--- src/rtl/arb_pkg.sv ---
// ---------------------------------------------------------------------------
// arb_pkg -- shared definitions for the round-robin mux arbiter.
//   state_e   : arbiter FSM states (IDLE, GRANT)
//   NUM_SRC   : number of request sources (4)
//   SEL_W     : width of the encoded source index (2)
//   rr_pick() : round-robin search helper
// ---------------------------------------------------------------------------
package arb_pkg;

  localparam int NUM_SRC = 4;
  localparam int SEL_W   = 2;

  typedef enum logic {
    IDLE  = 1'b0,
    GRANT = 1'b1
  } state_e;

  // Returns the first requesting index found when searching upward from ptr,
  // wrapping 3->0. The loop runs from the farthest offset down to offset 0,
  // so the nearest requester is the one left in pick. The index arithmetic
  // is SEL_W bits wide, which gives the wrap for free.
  // With req == 0 the result is ptr; callers only use it when |req.
  function automatic logic [SEL_W-1:0] rr_pick(input logic [NUM_SRC-1:0] req,
                                               input logic [SEL_W-1:0]   ptr);
    logic [SEL_W-1:0] pick;
    logic [SEL_W-1:0] idx;
    pick = ptr;
    for (int k = NUM_SRC - 1; k >= 0; k--) begin
      idx = ptr + SEL_W'(k);
      if (req[idx]) pick = idx;
    end
    return pick;
  endfunction

endpackage

--- src/rtl/rr_mux_arbiter_if.sv ---
// ---------------------------------------------------------------------------
// rr_mux_arbiter_if -- bundle of request, data and grant signals around the
// arbiter.
//   req[3:0]        : request per source
//   din0..din3      : source data, DATA_W bits each
//   out_ready       : downstream accepts dout
//   gnt[3:0]        : one-hot grant, zero when idle
//   sel[1:0]        : registered mux select
//   dout            : selected source data
//   out_valid       : dout holds a valid beat
// Modports: slave  = arbiter side (consumes req/din/out_ready)
//           master = environment side (drives req/din/out_ready)
// ---------------------------------------------------------------------------
interface rr_mux_arbiter_if #(
  parameter int DATA_W = 2
);
  import arb_pkg::*;

  logic [NUM_SRC-1:0] req;
  logic [DATA_W-1:0]  din0;
  logic [DATA_W-1:0]  din1;
  logic [DATA_W-1:0]  din2;
  logic [DATA_W-1:0]  din3;
  logic               out_ready;
  logic [NUM_SRC-1:0] gnt;
  logic [SEL_W-1:0]   sel;
  logic [DATA_W-1:0]  dout;
  logic               out_valid;

  modport slave (
    input  req, din0, din1, din2, din3, out_ready,
    output gnt, sel, dout, out_valid
  );

  modport master (
    output req, din0, din1, din2, din3, out_ready,
    input  gnt, sel, dout, out_valid
  );

endinterface

--- src/rtl/mux4_data.sv ---
// ---------------------------------------------------------------------------
// mux4_data -- 4:1 data multiplexer, purely combinational.
//   sel[1:0]   : source index
//   din0..din3 : source data, DATA_W bits each
//   dout       : din[sel]
// ---------------------------------------------------------------------------
module mux4_data
  import arb_pkg::*;
#(
  parameter int DATA_W = 2
) (
  input  logic [SEL_W-1:0]  sel,
  input  logic [DATA_W-1:0] din0,
  input  logic [DATA_W-1:0] din1,
  input  logic [DATA_W-1:0] din2,
  input  logic [DATA_W-1:0] din3,
  output logic [DATA_W-1:0] dout
);

  logic [DATA_W-1:0] src [NUM_SRC];

  assign src[0] = din0;
  assign src[1] = din1;
  assign src[2] = din2;
  assign src[3] = din3;

  assign dout = src[sel];

endmodule

--- src/rtl/rr_mux_arbiter.sv ---
// ---------------------------------------------------------------------------
// rr_mux_arbiter -- 4-source round-robin arbiter with an output data mux.
//   clk    : sole clock, rising edge
//   rst_n  : asynchronous active-low reset
//   bus    : rr_mux_arbiter_if.slave (req, din0..3, out_ready in;
//            gnt, sel, dout, out_valid out)
// Each grant lasts one beat by default. Defining ARB_BURST_EN lets a grant
// run up to MAX_BURST beats while the granted source keeps requesting.
// ---------------------------------------------------------------------------
module rr_mux_arbiter
  import arb_pkg::*;
#(
  parameter int DATA_W    = 2,
  parameter int MAX_BURST = 4
) (
  input  logic            clk,
  input  logic            rst_n,
  rr_mux_arbiter_if.slave bus
);

  if (MAX_BURST < 1) begin : g_bad_burst
    $error("rr_mux_arbiter: MAX_BURST must be at least 1");
  end

  state_e             state_q, state_d;
  logic [SEL_W-1:0]   ptr_q, ptr_d;
  logic [SEL_W-1:0]   sel_q, sel_d;
  logic [NUM_SRC-1:0] gnt_q, gnt_d;
  logic [SEL_W-1:0]   pick;
  logic               xfer;
  logic               burst_more;

  // out_valid is exactly "in GRANT", so a transfer is GRANT plus ready.
  assign xfer = (state_q == GRANT) && bus.out_ready;
  assign pick = rr_pick(bus.req, ptr_q);

`ifdef ARB_BURST_EN
  localparam int CNT_W = (MAX_BURST > 1) ? $clog2(MAX_BURST) : 1;
  logic [CNT_W-1:0] cnt_q, cnt_d;

  // cnt_q counts the beats already taken in this grant. The grant continues
  // only while the owner still requests and the limit is not reached.
  assign burst_more = bus.req[sel_q] && (cnt_q < CNT_W'(MAX_BURST - 1));
`else
  assign burst_more = 1'b0;
`endif

  always_comb begin
    state_d = state_q;
    ptr_d   = ptr_q;
    sel_d   = sel_q;
    gnt_d   = gnt_q;
`ifdef ARB_BURST_EN
    cnt_d   = cnt_q;
`endif
    case (state_q)
      IDLE: begin
        if (|bus.req) begin
          sel_d   = pick;
          gnt_d   = NUM_SRC'(1) << pick;
          state_d = GRANT;
        end
      end
      GRANT: begin
        if (xfer) begin
          if (burst_more) begin
`ifdef ARB_BURST_EN
            cnt_d = cnt_q + CNT_W'(1);
`endif
          end else begin
            // Priority moves past the source just served.
            ptr_d   = sel_q + SEL_W'(1);
            gnt_d   = '0;
            state_d = IDLE;
`ifdef ARB_BURST_EN
            cnt_d   = '0;
`endif
          end
        end else if (!bus.req[sel_q]) begin
          // The owner withdrew before its beat was taken. ptr is left as is,
          // so that source is still first in line when it requests again.
          gnt_d   = '0;
          state_d = IDLE;
`ifdef ARB_BURST_EN
          cnt_d   = '0;
`endif
        end
      end
      default: begin
        gnt_d   = '0;
        state_d = IDLE;
      end
    endcase
  end

  always_ff @(posedge clk or negedge rst_n) begin
    if (!rst_n) begin
      state_q <= IDLE;
      ptr_q   <= '0;
      sel_q   <= '0;
      gnt_q   <= '0;
`ifdef ARB_BURST_EN
      cnt_q   <= '0;
`endif
    end else begin
      state_q <= state_d;
      ptr_q   <= ptr_d;
      sel_q   <= sel_d;
      gnt_q   <= gnt_d;
`ifdef ARB_BURST_EN
      cnt_q   <= cnt_d;
`endif
    end
  end

  assign bus.gnt       = gnt_q;
  assign bus.sel       = sel_q;
  assign bus.out_valid = (state_q == GRANT);

  mux4_data #(
    .DATA_W (DATA_W)
  ) u_mux (
    .sel  (sel_q),
    .din0 (bus.din0),
    .din1 (bus.din1),
    .din2 (bus.din2),
    .din3 (bus.din3),
    .dout (bus.dout)
  );

endmodule

--- src/flat_wrapper.sv ---
// flat-port wrapper written by rule: the top's interface ports become plain ports
module rr_mux_arbiter_flat import arb_pkg::*;
#(
  parameter int DATA_W    = 2,
  parameter int MAX_BURST = 4
)
  (clk, rst_n, bus_req, bus_din0, bus_din1, bus_din2, bus_din3, bus_out_ready, bus_gnt, bus_sel, bus_dout, bus_out_valid);
  rr_mux_arbiter_if #(.DATA_W(DATA_W)) bus_i ();
  input  logic clk;
  input  logic rst_n;
  input wire logic [$bits(bus_i.req)-1:0] bus_req;
  input wire logic [$bits(bus_i.din0)-1:0] bus_din0;
  input wire logic [$bits(bus_i.din1)-1:0] bus_din1;
  input wire logic [$bits(bus_i.din2)-1:0] bus_din2;
  input wire logic [$bits(bus_i.din3)-1:0] bus_din3;
  input wire logic [$bits(bus_i.out_ready)-1:0] bus_out_ready;
  output wire logic [$bits(bus_i.gnt)-1:0] bus_gnt;
  output wire logic [$bits(bus_i.sel)-1:0] bus_sel;
  output wire logic [$bits(bus_i.dout)-1:0] bus_dout;
  output wire logic [$bits(bus_i.out_valid)-1:0] bus_out_valid;
  assign bus_i.req = bus_req;
  assign bus_i.din0 = bus_din0;
  assign bus_i.din1 = bus_din1;
  assign bus_i.din2 = bus_din2;
  assign bus_i.din3 = bus_din3;
  assign bus_i.out_ready = bus_out_ready;
  assign bus_gnt = bus_i.gnt;
  assign bus_sel = bus_i.sel;
  assign bus_dout = bus_i.dout;
  assign bus_out_valid = bus_i.out_valid;
  rr_mux_arbiter #(.DATA_W(DATA_W), .MAX_BURST(MAX_BURST)) u_core (.clk(clk), .rst_n(rst_n), .bus(bus_i));
endmodule
--- config.mk ---
export PLATFORM = ihp-sg13g2
export DESIGN_NAME = rr_mux_arbiter_flat
export DESIGN_NICKNAME = d
export VERILOG_FILES = /design/src/rtl/arb_pkg.sv /design/src/rtl/rr_mux_arbiter_if.sv /design/src/rtl/mux4_data.sv /design/src/rtl/rr_mux_arbiter.sv /design/src/flat_wrapper.sv
export SDC_FILE = /design/constraint.sdc
export NUM_CORES = 1
export LEC_CHECK = 0
export ABC_AREA = 1
export BUFFER_PORTS_ARGS = -buffer_cell sg13g2_buf_2
export CORE_AREA = 18 18 81 84
export CTS_CLUSTER_DIAMETER = 150
export DETAILED_ROUTE_END_ITERATION = 12
export DIE_AREA = 0 0 99 102
export HOLD_SLACK_MARGIN = 0.05
export PLACE_DENSITY = 0.69
export SYNTH_ARGS = -nofsm -noshare
export SYNTH_HDL_FRONTEND = slang
export SYNTH_SLANG_ARGS = --single-unit
--- constraint.sdc ---
create_clock -name clk -period 1.4 [get_ports clk]
set_input_delay 0.42 -clock clk [delete_from_list [all_inputs] [get_ports clk]]
set_output_delay 0.42 -clock clk [all_outputs]
set_load 0.02 [all_outputs]
==> metrics.cfg, run 1 <==
[critical_path]
crit_path_cell_trace = buf_1 -> a21oi_1 -> a22oi_1 -> buf_2
worstPathRequired_ns = 0.98
reg2reg_depth = 11
worstSetupPathType = reg -> out
r2r_slack_ns = 0.28
critPathLaunchType = flip-flop
worstPathArrival_ns = 0.84
critical-path-top-delay-family = flip-flops
cpPeakStageDelay_ns = 0.28
crit_buf_inv = 2
r2r-end = u_core.bus.gnt[1]
end_kind = primary output
cp_slowest_cell = dfrbpq_1
rr_startpoint = u_core.ptr_q[0]
crit_fanout = 6

[global_route]
grt-ovfl-total = 0
track_usage = 0.0415
antenna_found_initial = 0
grt_pass1_vias = 782
grt_pass1_wl_mm = 4.65
grt_max_degree = 9

[timing]
finalCritPeriodShare = 0.898
grt_setup_unrepaired = no
setup_viol_count_final = 0
min_period_ns = 1.26
max_slew.worst_pin.slew_ns = 0.315
setup_tns_ns = 0
drv_fanout = 0
finalMaxSlewViolations = 0
finalHoldViolations = 0
fmax_mhz = 795
skew_ns = 0.00426
relSlewSlack = 0.874

[clock_tree]
htreeDepth = 1
cts_setup_buffers = 0
clk_path_buf_depth = 2
cts_root_buffer = buf_2
cts_hold_buf = 0
cts_tree = done
cts_sinks = 9
post_cts_resized = 0
cts_buffers = 3
clk_latency_ns = 0.16
path_clk_slew_ns = 0.06

[hold_path]
min_path_cells = 2
min_to = u_core.bus.gnt[0]
hold_start = u_core.bus.gnt[0]
hold_path_class = reg -> reg

[synthesis]
avgSynthCellArea_um2 = 12.7
yosys_warnings = 1
yosysTopAreaCellShare = 0.313
yosys-top-cells-count = nand2_1, nand2_2, dfrbpq_1, nand3_1, nor2_2
yosys_most_used_dff = dfrbpq_1
synth_cell_type_count = 17
synth-seq-area-share = 0.313
yosysTopAreaCell = dfrbpq_1
synth.most_common_cell = nand2_1
ys_seq_elements = 9
netlist_instances = 111
synth_area_leaders = dfrbpq_1, nand2_1, nand2_2
syn_area_mm2 = 0.00141
syn-num-nets = 126

[drt]
wl_per_cell_um = 20.0
drt_iter0_drc = 37
wl_metal3_mm = 1.35
num_vias = 747
drt_wl_total_mm = 2.81
ant_nets = 0
firstDrtPassIters = 4
drc = 0
wl_metal2_mm = 1.42
viasPerCell = 5.34
wl_metal4_um = 35

[floorplan]
fp.dieW_um = 99
taps = 0
ios = 24
initial_core_util = 0.352
die_h_um = 102
core_mm2 = 0.00401
die_area_mm2 = 0.0101
rows = 17

[run]
max_cap_violations = 0

[run_status]
outcome = finished clean

[finish]
area_growth_pct = 13.9
fill_cells = 273
drive_gt1_frac = 0.379
fin_nets = 156
fin_util = 0.400
antennaDiodeCount = 0
stdcell_count = 140
stdcell_area_mm2 = 0.00161

[power]
irDropWorstVdd_mv = 7.97
power.density_mw_per_mm2 = 972
finalPower_mw = 1.56
p_leak_nw = 155

[placement]
place.gp.congestion = 0.553
dp.cells = 136
place_hpwl_mm = 2.39
port_buffers = 23
place_area_mm2 = 0.00157

[power breakdown]
part	internal [mW]	switching, mW	total, mW
sequential	0.498	0.0920	0.590
combinational	0.345	0.525	0.870
clock	0.0447	0.0571	0.102
[state kept, by name, indices dropped and copies added (netlist names)]
name                  cells
u_core.bus.gnt            4
u_core.bus.sel            2
u_core.ptr_q              2
u_core.bus.out_valid      1
[worst reg2reg max path, stage delays in order (launching register included)]
cell	delay [ns]
dfrbpq_1	0.27
buf_8	0.13
nand2_2	0.05
nand2_2	0.05
inv_1	0.04
nor2_2	0.04
nand2_1	0.08
nand2_1	0.06
nand2_1	0.07
nor2_2	0.08
nand3_1	0.09
nand2_1	0.05
[placed cells by master, fill, tap and decap left out, drive strengths merged]
cell,count
a21oi,7
nor2b,1
xor2,1
nand3,9
a22oi,2
buf,30
inv,12
nor2,13
o21ai,6
dfrbpq,9
nand2,48
xnor2,2
[through the flow]
stage	setup slack, ns	hold slack (ns)
global route	0.0827	0.319
floorplan	0.308	0.333
CTS	0.135	0.303
finish	0.142	0.300
detailed placement	0.115	0.287
global placement	0.153	0.289
[kinds of logic after synthesis]
family	after synthesis	share of synthesized area
compound gates	15	0.103
flops	9	0.313
buf+inv	13	0.118
simple gates	71	0.435
xor+xnor	3	0.0309
[per-layer routing]
layer,vias to the layer above,GRT usage,share of wire
Metal1,414,-,-
Metal5,-,0,0
Metal3,10,0.0699,0.48
Metal4,0,0,0.012
Metal2,323,0.0987,0.51
[worst max path at each step]
| stage | from | depth (start not counted) | end |
|---|---|---|---|
| 6_report | u_core.bus.sel[1] | 4 | bus_dout[1] |
| 3_3_place_gp | bus_req[3] | 12 | u_core.bus.gnt[0] |
| 5_1_grt | u_core.bus.sel[1] | 4 | bus_dout[0] |
| 3_5_place_dp | bus_req[3] | 12 | u_core.bus.gnt[1] |
| 2_1_floorplan | bus_req[2] | 6 | u_core.bus.gnt[2] |
| 4_1_cts | u_core.bus.sel[1] | 4 | bus_dout[1] |
[final cells by class]
cell class	count	area, µm²	area share
multi-input combinational	89	802	0.499
inverter	11	76.2	0.0475
sequential	9	441	0.275
clock buffer	3	27.2	0.0169
clock inverter	1	5.44	0.00339
timing repair buffer	27	254	0.158
Power figures use the tool's default switching activity.
==> inputs of run 2 (changes only) <==
--- a/config.mk
+++ b/config.mk
@@ -8,6 +8,7 @@
 export ABC_AREA = 1
 export BUFFER_PORTS_ARGS = -buffer_cell sg13g2_buf_2
 export CORE_AREA = 18 18 81 84
+export CTS_BUF_LIST = sg13g2_buf_8 sg13g2_buf_16
 export CTS_CLUSTER_DIAMETER = 150
 export DETAILED_ROUTE_END_ITERATION = 12
 export DIE_AREA = 0 0 99 102
==> metrics.cfg, run 2 (same netlist as run 1, synthesis figures left out) <==
[run_status]
outcome = finished clean

[critical_path]
rr_startpoint = u_core.ptr_q[0]
r2r-end = u_core.bus.gnt[1]
worstSetupPathType = reg -> out
reg2reg_depth = 11  ; unchanged
cp-endpoint = bus_dout[1]
cpPeakStageDelay_ns = 0.26  ; -0.02 ns
worstPathRequired_ns = 0.98  ; about the same
crit_buf_inv = 2  ; unchanged
crit_cells = 4  ; unchanged
critPathLaunchType = flip-flop
end_kind = primary output
crit_path_cell_trace = buf_1 -> a21oi_1 -> a22oi_1 -> buf_2
crit_fanout = 6  ; unchanged
critical-path-top-delay-family = buffers and inverters
crit_start = u_core.bus.sel[1]
r2r_slack_ns = 0.29  ; about the same
cp_slowest_cell = dfrbpq_1
worstPathArrival_ns = 0.78  ; -0.06 ns

[timing]
relSlewSlack = 0.875  ; +0.00106
finalMaxSlewViolations = 0  ; unchanged
setup_viol_count_final = 0  ; unchanged
setup_tns_ns = 0  ; unchanged
grt_setup_unrepaired = no
min_period_ns = 1.20  ; -0.0554 ns
skew_ns = 0.00106  ; -0.00320 ns
fmax_mhz = 832  ; +4.6%
finalHoldViolations = 0  ; unchanged
drv_fanout = 0  ; unchanged
finalCritPeriodShare = 0.859  ; -0.0396
max_slew.worst_pin.slew_ns = 0.313  ; -0.00265 ns

[drt]
wl_per_cell_um = 20.0  ; -0.43%
num_vias = 747  ; unchanged
firstDrtPassIters = 4  ; unchanged
wl_metal3_mm = 1.34  ; -0.37%
wl_metal4_um = 35  ; unchanged
drt_iter0_drc = 49  ; +32%
drt_wl_total_mm = 2.79  ; -0.43%
ant_nets = 0  ; unchanged
drc = 0  ; unchanged
wl_metal2_mm = 1.41  ; -0.56%
viasPerCell = 5.34  ; unchanged

[clock_tree]
cts_buffers = 3  ; unchanged
cts_root_buffer = buf_8
cts_sinks = 9  ; unchanged
cts_setup_buffers = 0  ; unchanged
post_cts_resized = 0  ; unchanged
clk_latency_ns = 0.12  ; -0.04 ns
htreeDepth = 1  ; unchanged
cts_tree = done
clk_path_buf_depth = 2  ; unchanged
path_clk_slew_ns = 0.02  ; -0.04 ns
cts_hold_buf = 0  ; unchanged

[finish]
fin_util = 0.411  ; +0.0109
area_growth_pct = 17.0
drive_gt1_frac = 0.379  ; unchanged
antennaDiodeCount = 0  ; unchanged
layout_common_cells = nand2_1, buf_2, nand2_2
stdcell_area_mm2 = 0.00165  ; +2.7%
mostFrequentLayoutCell = nand2_1
fin_nets = 156  ; unchanged
largest_reg_flops = 4  ; unchanged
fill_cells = 269  ; -1.5%
stdcell_count = 140  ; unchanged

[floorplan]
rows = 17  ; unchanged
initial_core_util = 0.352  ; unchanged
core_mm2 = 0.00401  ; unchanged
fp.dieW_um = 99  ; unchanged
die_area_mm2 = 0.0101  ; unchanged
die_h_um = 102  ; unchanged
taps = 0  ; unchanged
ios = 24  ; unchanged

[power]
finalPower_mw = 1.69  ; +8.2%
p_leak_nw = 155  ; -0.54%
power.density_mw_per_mm2 = 1020  ; +5.3%
irDropWorstVdd_mv = 7.54  ; -5.5%

[hold_path]
hold_path_class = reg -> reg
min_path_cells = 2  ; unchanged

[run]
max_cap_violations = 0  ; unchanged

[placement]
place_area_mm2 = 0.00157  ; unchanged
dp.cells = 136  ; unchanged
place.gp.congestion = 0.553  ; unchanged
port_buffers = 23  ; unchanged
place_hpwl_mm = 2.39  ; unchanged

[global_route]
grt_max_degree = 9  ; unchanged
antenna_found_initial = 0  ; unchanged
grt_pass1_wl_mm = 4.65  ; unchanged
grt-ovfl-total = 0  ; unchanged
grt_pass1_vias = 778  ; -0.51%
track_usage = 0.0415  ; unchanged

## run 2: cell count changes in the layout (fill, tap and decap cells not counted)
cell and change:
buf_2 -3, buf_8 +3
## run 2: how the worst min path moves through the flow
| stage | start | slack, ns | to |
|---|---|---|---|
| floorplan | u_core.ptr_q[1] | 0.33 | u_core.ptr_q[1] |
| detailed placement | u_core.bus.gnt[3] | 0.29 | u_core.bus.gnt[3] |
| finish | u_core.bus.gnt[0] | 0.29 | u_core.bus.gnt[0] |
| global route | u_core.bus.gnt[3] | 0.31 | u_core.bus.gnt[3] |
| CTS | u_core.bus.gnt[3] | 0.29 | u_core.bus.gnt[3] |
| global placement | u_core.bus.gnt[3] | 0.29 | u_core.bus.gnt[3] |
## run 2: metal layers
layer / GRT usage / up-vias / part of all wire
Metal2: 0.0987 / 320 / 0.51
Metal5: 0 / - / 0
Metal4: 0 / 0 / 0.013
Metal1: - / 417 / -
Metal3: 0.0699 / 10 / 0.48
## run 2: cell type report
class                      instances  area, µm²  share of cell area
timing repair buffer              27        254               0.154
clock inverter                     1       5.44             0.00330
multi-input combinational         89        802               0.486
sequential                         9        441               0.267
inverter                          11       76.2              0.0462
clock buffer                       3       70.8              0.0429
## run 2: metrics by stage
| step | hold WS, ns | worst slack (ns) |
|---|---|---|
| finish | 0.291 | 0.198 |
| global route | 0.309 | 0.130 |
| CTS | 0.295 | 0.187 |
| detailed placement | 0.287 | 0.115 |
| global placement | 0.289 | 0.153 |
| floorplan | 0.333 | 0.308 |
## run 2: worst reg2reg max path, stage delays in order, from the launching register on
cell	delay (ns)
dfrbpq_1	0.25
buf_8	0.13
nand2_2	0.05
nand2_2	0.05
inv_1	0.04
nor2_2	0.04
nand2_1	0.08
nand2_1	0.06
nand2_1	0.07
nor2_2	0.08
nand3_1	0.09
nand2_1	0.05
## run 2: power breakdown
| part | total, mW | internal (mW) | switching, mW |
|---|---|---|---|
| registers | 0.593 | 0.501 | 0.0919 |
| logic | 0.870 | 0.345 | 0.525 |
| clock network | 0.227 | 0.160 | 0.0671 |
| total | 1.69 | 1.00 | 0.684 |
==> inputs of run 3 (changes only) <==
--- a/config.mk
+++ b/config.mk
@@ -13,7 +13,6 @@
 export DETAILED_ROUTE_END_ITERATION = 12
 export DIE_AREA = 0 0 99 102
 export HOLD_SLACK_MARGIN = 0.05
-export PLACE_DENSITY = 0.69
 export SYNTH_ARGS = -nofsm -noshare
 export SYNTH_HDL_FRONTEND = slang
 export SYNTH_SLANG_ARGS = --single-unit
==> metrics.cfg, run 3 (same netlist as run 1, synthesis figures left out) <==
[drt]
wl_per_cell_um = 19.2  ; -3.6%
drt_wl_total_mm = 2.71  ; -2.9%
ant_nets = 0  ; unchanged
wl_metal2_mm = 1.36  ; -4.1%
wl_metal4_um = 39  ; +11%
firstDrtPassIters = 4  ; unchanged
wl_metal3_mm = 1.32  ; -1.9%
drc = 0  ; unchanged
num_vias = 746  ; -0.13%
drt_iter0_drc = 26  ; -47%
viasPerCell = 5.29  ; -0.84%

[clock_tree]
cts_sinks = 9  ; unchanged
cts_buffers = 3  ; unchanged
htreeDepth = 1  ; unchanged
cts_setup_buffers = 0  ; unchanged
path_clk_slew_ns = 0.02  ; about the same
cts_tree = done
cts_root_buffer = buf_8
clk_path_buf_depth = 2  ; unchanged
post_cts_resized = 0  ; unchanged
cts_hold_buf = 0  ; unchanged
clk_latency_ns = 0.12  ; about the same

[finish]
largest_reg_flops = 4  ; unchanged
fin_util = 0.410  ; -0.00181
antennaDiodeCount = 0  ; unchanged
area_growth_pct = 16.5
stdcell_count = 141  ; +0.71%
layout_common_cells = nand2_1, buf_2, nand2_2
mostFrequentLayoutCell = nand2_1
drive_gt1_frac = 0.376  ; -0.00268
fin_nets = 157  ; +0.64%

[timing]
fmax_mhz = 827  ; -0.62%
setup_viol_count_final = 0  ; unchanged
finalMaxSlewViolations = 0  ; unchanged
drv_fanout = 0  ; unchanged
grt_setup_unrepaired = no
max_slew.worst_pin.slew_ns = 0.224  ; -0.0886 ns
min_period_ns = 1.21  ; +0.00748 ns
skew_ns = 0.0000456  ; -0.00101 ns
finalHoldViolations = 0  ; unchanged
setup_tns_ns = 0  ; unchanged
relSlewSlack = 0.911  ; +0.0353
finalCritPeriodShare = 0.864  ; +0.00535

[critical_path]
crit_buf_inv = 2  ; unchanged
crit_start = u_core.bus.sel[1]
worstPathArrival_ns = 0.79  ; about the same
r2r-end = u_core.bus.gnt[0]
crit_fanout = 7  ; +1
cpPeakStageDelay_ns = 0.27  ; about the same
worstPathRequired_ns = 0.98  ; about the same
critPathLaunchType = flip-flop
rr_startpoint = u_core.ptr_q[0]
critical-path-top-delay-family = flip-flops
cp_slowest_cell = dfrbpq_1
reg2reg_depth = 10  ; -1
end_kind = primary output
worstSetupPathType = reg -> out
r2r_slack_ns = 0.23  ; -0.06 ns
crit_path_cell_trace = buf_1 -> a21oi_1 -> a22oi_1 -> buf_2

[floorplan]
die_area_mm2 = 0.0101  ; unchanged
rows = 17  ; unchanged
taps = 0  ; unchanged
fp.dieW_um = 99  ; unchanged
initial_core_util = 0.352  ; unchanged
ios = 24  ; unchanged
die_h_um = 102  ; unchanged
core_mm2 = 0.00401  ; unchanged

[hold_path]
hold_path_class = reg -> reg
min_to = u_core.bus.gnt[1]
min_path_cells = 2  ; unchanged
hold_start = u_core.bus.gnt[1]

[power]
finalPower_mw = 1.66  ; -1.6%
seq_power_share = 0.365  ; +0.014
swShare = 0.405  ; about the same
intPower_mw = 0.989  ; -1.6%
comb_power_share = 0.500  ; -0.015
p_leak_nw = 155  ; +0.25%
clkPwrFrac = 0.135  ; about the same
power.density_mw_per_mm2 = 1010  ; -1.1%
p_switching_mw = 0.674  ; -1.5%
irDropWorstVdd_mv = 18.8  ; +150%

[global_route]
grt-ovfl-total = 0  ; unchanged
grt_pass1_vias = 751  ; -3.5%
grt_pass1_wl_mm = 4.36  ; -6.2%
grt_max_degree = 9  ; unchanged
antenna_found_initial = 0  ; unchanged
track_usage = 0.0389  ; -0.00261

[run]
max_cap_violations = 0  ; unchanged

[placement]
place.gp.congestion = 0.563  ; +1.8%
port_buffers = 23  ; unchanged
place_hpwl_mm = 2.35  ; -1.9%
dp.cells = 137  ; +0.74%

[run_status]
outcome = finished clean

-- run 3: changes by cell type in the layout (fill, tap and decap cells not counted), sizes merged --
cell and delta:
buf +1
-- run 3: power by group through the flow --
stage	clock network, mW	logic [mW]	registers [mW]
after floorplan	0	0.700	0.611
after detailed placement	0	0.837	0.611
final	0.224	0.832	0.607
after CTS	0.228	0.837	0.610
after global routing	0.237	0.934	0.626
after global placement	0	0.818	0.613
-- run 3: per-layer routing --
| metal | share of wire | track usage |
|---|---|---|
| Metal5 | 0 | 0 |
| Metal4 | 0.014 | 0 |
| Metal3 | 0.49 | 0.0673 |
| Metal2 | 0.50 | 0.0903 |
-- run 3: how the worst max path moves through the flow --
stage | end | slack, ns | depth (start not counted)
after floorplan | u_core.bus.gnt[2] | 0.31 | 6
after CTS | bus_dout[0] | 0.17 | 4
after detailed placement | u_core.bus.gnt[0] | 0.13 | 8
after global placement | u_core.bus.gnt[0] | 0.15 | 8
final | bus_dout[0] | 0.19 | 4
after global routing | u_core.bus.gnt[2] | 0.1 | 10
-- run 3: final cells by class --
cell class	count	area (µm²)
inverters	11	76.2
fillers	269	2370
multi-input cells	89	802
clock inverters	1	5.44
flip-flops and latches	9	441
clock buffers	3	70.8
repair buffers	28	247
-- run 3: per-stage QoR --
step | hold slack [ns] | worst slack [ns] | cell area [µm²]
finish | 0.289 | 0.190 | 1640
global route | 0.311 | 0.0969 | 1640
CTS | 0.294 | 0.171 | 1640
detailed placement | 0.286 | 0.131 | 1570
global placement | 0.282 | 0.150 | 1570
floorplan | 0.333 | 0.308 | 1410
-- run 3: worst register-to-register path, stage delays in order, from the launching register on --
cell      delay, ns
dfrbpq_1       0.31
buf_2          0.16
xor2_1         0.13
nor2_2         0.07
nor2_2         0.06
nand2_2        0.07
nand2_2        0.04
nand2_1        0.06
nand2_2        0.05
nand3_1        0.08
nand2_1        0.04
